===== src/rtl/cdb_arbiter.sv =====
// CDB arbiter: per-FU one-entry holding slots, one registered broadcast per cycle.
// Define CDB_FIXED_PRIO_EN for fixed lowest-index priority instead of round-robin.
module cdb_arbiter #(
  parameter int NUM_REQ = 4,
  parameter int TAG_W   = 6,
  parameter int CNT_W   = 16,
  localparam int SRC_W  = (NUM_REQ > 1) ? $clog2(NUM_REQ) : 1
) (
  input  logic                     clock,
  input  logic                     reset,
  input  logic [NUM_REQ-1:0]       fu_done,
  input  logic [NUM_REQ*TAG_W-1:0] fu_tag,
  output logic [NUM_REQ-1:0]       fu_stall,
  output logic                     cdb_valid,
  output logic [TAG_W-1:0]         cdb_tag,
  output logic [SRC_W-1:0]         cdb_src,
  output logic [CNT_W-1:0]         stall_cycles
);

  logic [NUM_REQ-1:0] hold_valid_q, hold_valid_d;
  logic [TAG_W-1:0]   hold_tag_q [NUM_REQ];
  logic [TAG_W-1:0]   hold_tag_d [NUM_REQ];
  logic [SRC_W-1:0]   rr_ptr_q, rr_ptr_d;
  logic               cdb_valid_q, cdb_valid_d;
  logic [TAG_W-1:0]   cdb_tag_q, cdb_tag_d;
  logic [SRC_W-1:0]   cdb_src_q, cdb_src_d;
  logic [CNT_W-1:0]   stall_cycles_q, stall_cycles_d;

  logic [NUM_REQ-1:0] grant_s;
  logic [NUM_REQ-1:0] accept_s;
  logic               grant_any_s;
  logic [SRC_W-1:0]   grant_idx_s;
`ifndef CDB_FIXED_PRIO_EN
  logic [SRC_W:0]     scan_s;
`endif

  // Grant selection: first valid slot at/after rr_ptr, or lowest index in fixed mode
  always_comb begin
    grant_s     = '0;
    grant_any_s = 1'b0;
    grant_idx_s = '0;
`ifdef CDB_FIXED_PRIO_EN
    for (int k = NUM_REQ - 1; k >= 0; k--) begin
      if (hold_valid_q[k]) begin
        grant_any_s = 1'b1;
        grant_idx_s = SRC_W'(k);
      end else begin
        grant_any_s = grant_any_s;
      end
    end
`else
    scan_s = '0;
    for (int k = 0; k < NUM_REQ; k++) begin
      scan_s = {1'b0, rr_ptr_q} + (SRC_W+1)'(k);
      if (scan_s >= (SRC_W+1)'(NUM_REQ)) begin
        scan_s = scan_s - (SRC_W+1)'(NUM_REQ);
      end else begin
        scan_s = scan_s;
      end
      if (!grant_any_s && hold_valid_q[scan_s[SRC_W-1:0]]) begin
        grant_any_s = 1'b1;
        grant_idx_s = scan_s[SRC_W-1:0];
      end else begin
        grant_any_s = grant_any_s;
      end
    end
`endif
    if (grant_any_s) begin
      grant_s[grant_idx_s] = 1'b1;
    end else begin
      grant_s = '0;
    end
  end

  assign fu_stall = hold_valid_q & ~grant_s;
  assign accept_s = fu_done & ~fu_stall;

  // Next-state: slot refill/drain, pointer advance, broadcast and stall counter
  always_comb begin
    hold_valid_d   = hold_valid_q;
    hold_tag_d     = hold_tag_q;
    rr_ptr_d       = rr_ptr_q;
    stall_cycles_d = stall_cycles_q;
    for (int i = 0; i < NUM_REQ; i++) begin
      if (accept_s[i]) begin
        hold_valid_d[i] = 1'b1;
        hold_tag_d[i]   = fu_tag[i*TAG_W +: TAG_W];
      end else if (grant_s[i]) begin
        hold_valid_d[i] = 1'b0;
      end else begin
        hold_valid_d[i] = hold_valid_q[i];
      end
    end
`ifdef CDB_FIXED_PRIO_EN
    rr_ptr_d = '0;
`else
    if (grant_any_s) begin
      rr_ptr_d = (grant_idx_s == SRC_W'(NUM_REQ - 1)) ? '0 : grant_idx_s + SRC_W'(1);
    end else begin
      rr_ptr_d = rr_ptr_q;
    end
`endif
    cdb_valid_d = grant_any_s;
    if (grant_any_s) begin
      cdb_tag_d = hold_tag_q[grant_idx_s];
      cdb_src_d = grant_idx_s;
    end else begin
      cdb_tag_d = '1;
      cdb_src_d = '0;
    end
    // Counter saturates rather than wrapping
    if ((|fu_stall) && (stall_cycles_q != '1)) begin
      stall_cycles_d = stall_cycles_q + CNT_W'(1);
    end else begin
      stall_cycles_d = stall_cycles_q;
    end
  end

  // State registers with synchronous active-low reset; pending results are dropped
  always_ff @(posedge clock) begin
    if (!reset) begin
      hold_valid_q   <= '0;
      for (int i = 0; i < NUM_REQ; i++) begin
        hold_tag_q[i] <= '0;
      end
      rr_ptr_q       <= '0;
      cdb_valid_q    <= 1'b0;
      cdb_tag_q      <= '1;
      cdb_src_q      <= '0;
      stall_cycles_q <= '0;
    end else begin
      hold_valid_q   <= hold_valid_d;
      hold_tag_q     <= hold_tag_d;
      rr_ptr_q       <= rr_ptr_d;
      cdb_valid_q    <= cdb_valid_d;
      cdb_tag_q      <= cdb_tag_d;
      cdb_src_q      <= cdb_src_d;
      stall_cycles_q <= stall_cycles_d;
    end
  end

  assign cdb_valid    = cdb_valid_q;
  assign cdb_tag      = cdb_tag_q;
  assign cdb_src      = cdb_src_q;
  assign stall_cycles = stall_cycles_q;

endmodule


===== config.mk =====
export PLATFORM = ihp-sg13g2
export DESIGN_NAME = cdb_arbiter
export DESIGN_NICKNAME = d
export VERILOG_FILES = /design/src/rtl/cdb_arbiter.sv
export SDC_FILE = /design/constraint.sdc
export NUM_CORES = 1
export LEC_CHECK = 0
export ABC_AREA = 1
export BUFFER_PORTS_ARGS = -buffer_cell sg13g2_buf_2
export CAP_MARGIN = 20
export CORE_UTILIZATION = 56
export DETAILED_ROUTE_END_ITERATION = 8
export PLACE_DENSITY = 0.91
export SLEW_MARGIN = 20
export SYNTH_ARGS = -nofsm -noshare
export SYNTH_HDL_FRONTEND = slang
export SYNTH_SLANG_ARGS = --single-unit

===== constraint.sdc =====
create_clock -name clock -period 2.2 [get_ports clock]
set_input_delay 0.44 -clock clock [delete_from_list [all_inputs] [get_ports clock]]
set_output_delay 0.44 -clock clock [all_outputs]
set_load 0.01 [all_outputs]

==> metrics.txt, run 1 <==
initial antenna violation count=0; hold endpoint=hold_tag_q[13]; xor/xnor share of the synthesized area=0.0339; die width=131 microns; r2r startpoint=rr_ptr_q[0]; Worst R2R Path Depth=18; crit end category=primary output; CTS H-tree depth=3; share of cells above drive strength 1=0.230; r2r setup slk=0.18 ns; Longest Clk Path Bufs=2; total global-route track usage=0.0799; Final nets=497; die span in y=131 microns; ys flop type=dfrbpq_1; Seq cells post-synth=55; Clk Latency, worst-skew pair=0.23 ns; # rows=24; Max-Cap Viols=0; Top-Level Pins=59; WP data required=1.76 ns; mux cell area share after synthesis=0; largest family of logic cells by synthesized area=simple AND/OR/NAND/NOR gates; Pwr Total=3.44 mW; pre-CTS setup slack=0.113 ns; critical path peak fanout=8; Initial Util=0.594; post-route setup slack=0.170 ns; Fillers=412; n_diodes=0; clock root buffer master=buf_4; antenna viol nets, final=0; area fraction in compound gates after synthesis=0.154; dpl cell area=6070 sq um; CTS buffer count=9; die area=17100 sq um; Finished Core Util=0.720; slew at the pin with the worst max-slew slack=0.262 ns; Final Max Slew Viols=0; port buffer count=58; Commonest cells post-synth=dfrbpq_1 (55), inv_1 (47), nand2_1 (41); area of the core=8670 sq um; crit path launch type=register; count leader, synth=dfrbpq_1; Final Wtd Congestion=0.511; clock-pin slew on the worst setup and hold paths=0.05 ns; global route total overflow=0; final period utilization=0.923; final setup TNS=0 ns; pins over their fanout limit=0; P&R area growth vs syn=21.3%; final setup skew=0.00528 ns; fin crit period=2.03 ns; CTS tree=built; Hold Path Cell Cnt=2; Well-Tap Cells=0; drt wl/cell=20.9 microns; Cells after Synth=334; total number of vias=2485; Yosys cell types=24; Residual DRC=0; LEAKAGE=184 nW; Power Dens Cells=552 nW/um^2; hold crit path type=reg2reg; CP Data Arrival Time=1.59 ns; RSZ-0062 raised after global routing=no; FMAX=493 MHz; vias per inst=5.33; Rel. slew slack=0.896; Cell Area, Synth=5140 sq um; First DRT Iteration DRCs=135; Final Hold Viols=0; largest area contributor in the netlist=dfrbpq_1; Routed Wire Length=9.74 mm; synth warn=1; status=completed; cts hold-fix bufs=0; sequential fraction of the synthesis area=0.524; Pre-antenna DRT Iters=4; first-pass GRT wire length=15.6 mm; largest net degree at the start of global routing=9; syn avg cell area=15.4 sq um; Design Area, Final=6240 sq um; Worst VDD drop=6.73 mV; CTS sink cnt=55; Setup CP Type=reg2out; vias in the first global route=2560; Finish-stage setup viols=0; Reg-to-Reg End=stall_cycles[6]; hold path start=hold_tag_q[13]; largest cells by area after synthesis=dfrbpq_1 (52%), a21oi_1 (6.3%), nand2_1 (5.8%), o21ai_1 (5.6%), inv_1 (5.0%); top cell type's share of synthesized area=0.524; post-synthesis simple-gate area fraction=0.202; DP HPWL=7.93 mm
## area by class of cell
| cell class | instances | area (sq um) | share of cell area |
|---|---|---|---|
| sequential | 55 | 2700 | 0.432 |
| multi-input combinational | 214 | 2010 | 0.322 |
| timing repair buffer | 81 | 700 | 0.112 |
| tie | 55 | 399 | 0.0640 |
| inverter | 51 | 296 | 0.0474 |
| clock buffer | 9 | 131 | 0.0209 |
| clock inverter | 1 | 5.44 | 0.000872 |
## worst max path at each step
stage,startpoint,end,slack (ns),cells after the start
6_report,rr_ptr_q[0],fu_stall[0],0.17,10
3_3_place_gp,rr_ptr_q[0],stall_cycles[4],0.24,17
2_1_floorplan,stall_cycles[0],stall_cycles[9],0.53,12
5_1_grt,rr_ptr_q[0],fu_stall[0],0.003,10
3_5_place_dp,rr_ptr_q[0],stall_cycles[6],0.11,15
4_1_cts,rr_ptr_q[0],stall_cycles[6],0.09,15
## registers in the layout, summed over array words and instances, names as in the netlist
signal	count
stall_cycles	16
cdb_valid	1
cdb_tag	6
cdb_src	2
hold_tag_q	24
hold_valid_q	4
rr_ptr_q	2
## critical path: stages, from the launching register on
cell      delay [ns]
dfrbpq_2        0.24
buf_1           0.12
o21ai_1         0.12
nand2_1         0.09
nand2_2         0.08
o21ai_1         0.18
nand2_2         0.15
nand2_1         0.07
inv_2           0.08
nor2_1          0.12
buf_2           0.13
## logic make-up after synthesis
| family | Yosys count |
|---|---|
| AND/OR/NAND/NOR | 119 |
| other | 1 |
| flip-flops | 55 |
| AO/OA/AOI/OAI | 83 |
| buffers and inverters | 64 |
| XOR/XNOR | 12 |
## power breakdown
| part | internal, mW | total (mW) | switching (mW) |
|---|---|---|---|
| clock network | 0.152 | 0.359 | 0.207 |
| registers | 1.69 | 1.80 | 0.110 |
| logic | 0.446 | 1.28 | 0.837 |
## layout by cell type, fill, tap and decap left out, types with 6 or more instances in the layout
cell type,instances
nor2_2,20
o21ai_1,32
nand2_1,41
buf_2,62
nor2_1,20
xnor2_1,12
dfrbpq_1,54
buf_1,19
a21oi_1,36
inv_1,48
nand3_1,21
buf_4,9
nand2_2,6
tiehi,55
a22oi_1,11
## repair_timing
| action | 4_1_cts | 5_1_grt |
|---|---|---|
| endpoints found under the setup margin | 0 | 18 |
| setup buffers | 0 | 4 |
| gates resized for setup | 0 | 3 |
## per-stage QoR
stage / hold slack (ns) / cells
floorplan: 0.266 / 388
global placement: 0.274 / 452
detailed placement: 0.281 / 452
CTS: 0.295 / 462
global route: 0.311 / 466
finish: 0.298 / 466
## layer usage
layer,global-route usage,vias up,wire (microns)
Metal2,0.212,1093,5440
Metal3,0.119,53,4020
Metal4,0.00192,0,279
Metal5,0,-,0
Metal1,-,1339,-
Note: power is estimated with default switching activity, not from simulation.
==> inputs of run 2 (changes only) <==
BUFFER_PORTS_ARGS = unset   (was -buffer_cell sg13g2_buf_2)
CORE_UTILIZATION = 60   (was 56)
DONT_BUFFER_PORTS = 1   (was unset)
PLACE_DENSITY = 0.88   (was 0.91)
==> metrics.txt, run 2 (same netlist as run 1, synthesis figures left out) <==
Pre-antenna DRT Iters=5 (was 4); share of cells above drive strength 1=0.117 (was 0.230); P&R area growth vs syn=11.7% (was 21.3%); First DRT Iteration DRCs=161 (was 135); hold_ws=0.292 ns (was 0.298 ns); clock-pin slew on the worst setup and hold paths=0.05 ns (about the same); Top-Level Pins=59 (unchanged); critical path peak fanout=8 (unchanged); Clock power frac=0.105 (was 0.104); status=completed (unchanged); Finish-stage setup viols=0 (unchanged); vias per inst=5.62 (was 5.33); global route total overflow=0 (unchanged); Final Wtd Congestion=0.505 (was 0.511); antenna viol nets, final=0 (unchanged); switching portion of total power=0.336 (was 0.335); area of the core=8360 sq um (was 8670 sq um); largest net degree at the start of global routing=37 (was 9); WP data required=2.31 ns (was 1.76 ns); crit end category=register (was primary output); fin crit period=2.02 ns (was 2.03 ns); drt wl/cell=22.4 microns (was 20.9 microns); total global-route track usage=0.0797 (was 0.0799); register area=2690 sq um (was 2700 sq um); pins over their fanout limit=0 (unchanged); vias in the first global route=2242 (was 2560); CTS buffer count=9 (unchanged); Clk Latency, worst-skew pair=0.23 ns (about the same); Worst VDD drop=5.28 mV (was 6.73 mV); slew at the pin with the worst max-slew slack=0.282 ns (was 0.262 ns); commonest non-fill, non-tap cells in the layout=dfrbpq_1 (55), tiehi (55), inv_1 (48), nand2_1 (41), a21oi_1 (35) (was buf_2 (62), tiehi (55), dfrbpq_1 (54), inv_1 (48), nand2_1 (41)); CTS H-tree depth=3 (unchanged); dpl cell area=5540 sq um (was 6070 sq um); sequential power share=0.540 (was 0.523); first-pass GRT wire length=14.4 mm (was 15.6 mm); Fillers=409 (was 412); Multi-input gate area=2020 sq um (was 2010 sq um); Rel. slew slack=0.888 (was 0.896); die span in y=128 microns (was 131 microns); Routed Wire Length=9.24 mm (was 9.74 mm); CP Data Arrival Time=2.13 ns (was 1.59 ns); logic gate share of total power=0.355 (was 0.373); crit path launch type=register (unchanged); Final nets=443 (was 497); pre-CTS setup slack=0.122 ns (was 0.113 ns); Max-Cap Viols=0 (unchanged); final setup skew=0.00504 ns (was 0.00528 ns); Power Dens Cells=587 nW/um^2 (was 552 nW/um^2); Finished Core Util=0.688 (was 0.720); die width=128 microns (was 131 microns); initial antenna violation count=0 (unchanged); Final Max Slew Viols=0 (unchanged); CTS sink cnt=55 (unchanged); port buffer count=0 (was 58); Design Area, Final=5750 sq um (was 6240 sq um); Final Hold Viols=0 (unchanged); # rows=24 (unchanged); final period utilization=0.919 (was 0.923); total number of vias=2317 (was 2485); FMAX=495 MHz (was 493 MHz); CTS tree=built (unchanged); post-route setup slack=0.179 ns (was 0.170 ns); sw power=1.13 mW (was 1.15 mW); max reg flops=24 (unchanged); clock root buffer master=buf_4 (unchanged); Setup CP Type=reg2reg (was reg2out); hold crit path type=in2reg (was reg2reg); Residual DRC=0 (unchanged); Longest Clk Path Bufs=2 (unchanged); Well-Tap Cells=0 (unchanged); n_diodes=0 (unchanged); Internal Power=2.24 mW (was 2.29 mW); Initial Util=0.615 (was 0.594); Largest Register=hold_tag_q (unchanged); LEAKAGE=190 nW (was 184 nW); die area=16300 sq um (was 17100 sq um); DP HPWL=7.27 mm (was 7.93 mm)
[run 2: cell count changes in the layout (fill, tap and decap cells not counted)]
| cell | delta |
|---|---|
| buf_2 | -61 |
| buf_1 | +7 |
| nor2_1 | -2 |
| nor2_2 | +2 |
| a21oi_1 | -1 |
| a21oi_2 | +1 |
| dfrbpq_1 | +1 |
| dfrbpq_2 | -1 |
[run 2: metrics by stage]
stage	setup TNS [ns]	power, mW	cells
6_report	0	3.38	412
5_1_grt	-0.0221	3.60	412
4_1_cts	0	3.32	404
3_5_place_dp	0	2.97	394
3_3_place_gp	0	2.92	394
2_1_floorplan	0	2.68	388
[run 2: worst paths after layout]
path / startpoint / to / cells past startpoint / slack (ns)
min: reset / stall_cycles[14] / 2 / 0.29
min reg2reg: hold_tag_q[5] / hold_tag_q[5] / 2 / 0.29
max reg2reg: rr_ptr_q[0] / stall_cycles[8] / 18 / 0.18
max: rr_ptr_q[0] / stall_cycles[8] / 18 / 0.18
[run 2: critical path: stages (launching register included)]
cell	delay [ns]
dfrbpq_1	0.22
buf_2	0.14
nand2_1	0.10
a21oi_1	0.17
nor2_1	0.07
nor2_1	0.07
nand2_1	0.07
nor2_2	0.10
inv_1	0.08
nand2_1	0.05
nand2_1	0.09
inv_1	0.12
nor2_1	0.07
nand2_2	0.08
nand2_2	0.13
inv_8	0.05
buf_1	0.16
nor2_2	0.06
nor2_1	0.07
[run 2: power by group through the flow]
stage                     Combinational (mW)  Clock [mW]  Sequential (mW)
after global placement                  1.08           0             1.84
after detailed placement                1.12           0             1.85
after floorplan                        0.869           0             1.81
final                                   1.20       0.354             1.82
after CTS                               1.13       0.359             1.83
after global routing                    1.35       0.397             1.85
[run 2: timing repair]
item	CTS	global route
setup endpoints to repair	0	19
hold buffers	0	0
gates resized for setup	0	5
setup buffers	0	8
[run 2: layer usage]
layer	track usage	up-vias	share of wire	wire, microns
Metal1	-	1236	-	-
Metal2	0.206	996	0.54	4950
Metal3	0.120	81	0.40	3730
Metal4	0.00442	4	0.054	501
Metal5	0	-	0.0074	68
[run 2: cell type report]
| cell class | count | area share |
|---|---|---|
| Inverter | 51 | 0.0515 |
| Sequential cell | 55 | 0.469 |
| Clock inverter | 1 | 0.000947 |
| Multi-Input combinational cell | 214 | 0.352 |
| Tie cell | 55 | 0.0694 |
| Clock buffer | 9 | 0.0227 |
| Timing Repair Buffer | 27 | 0.0344 |
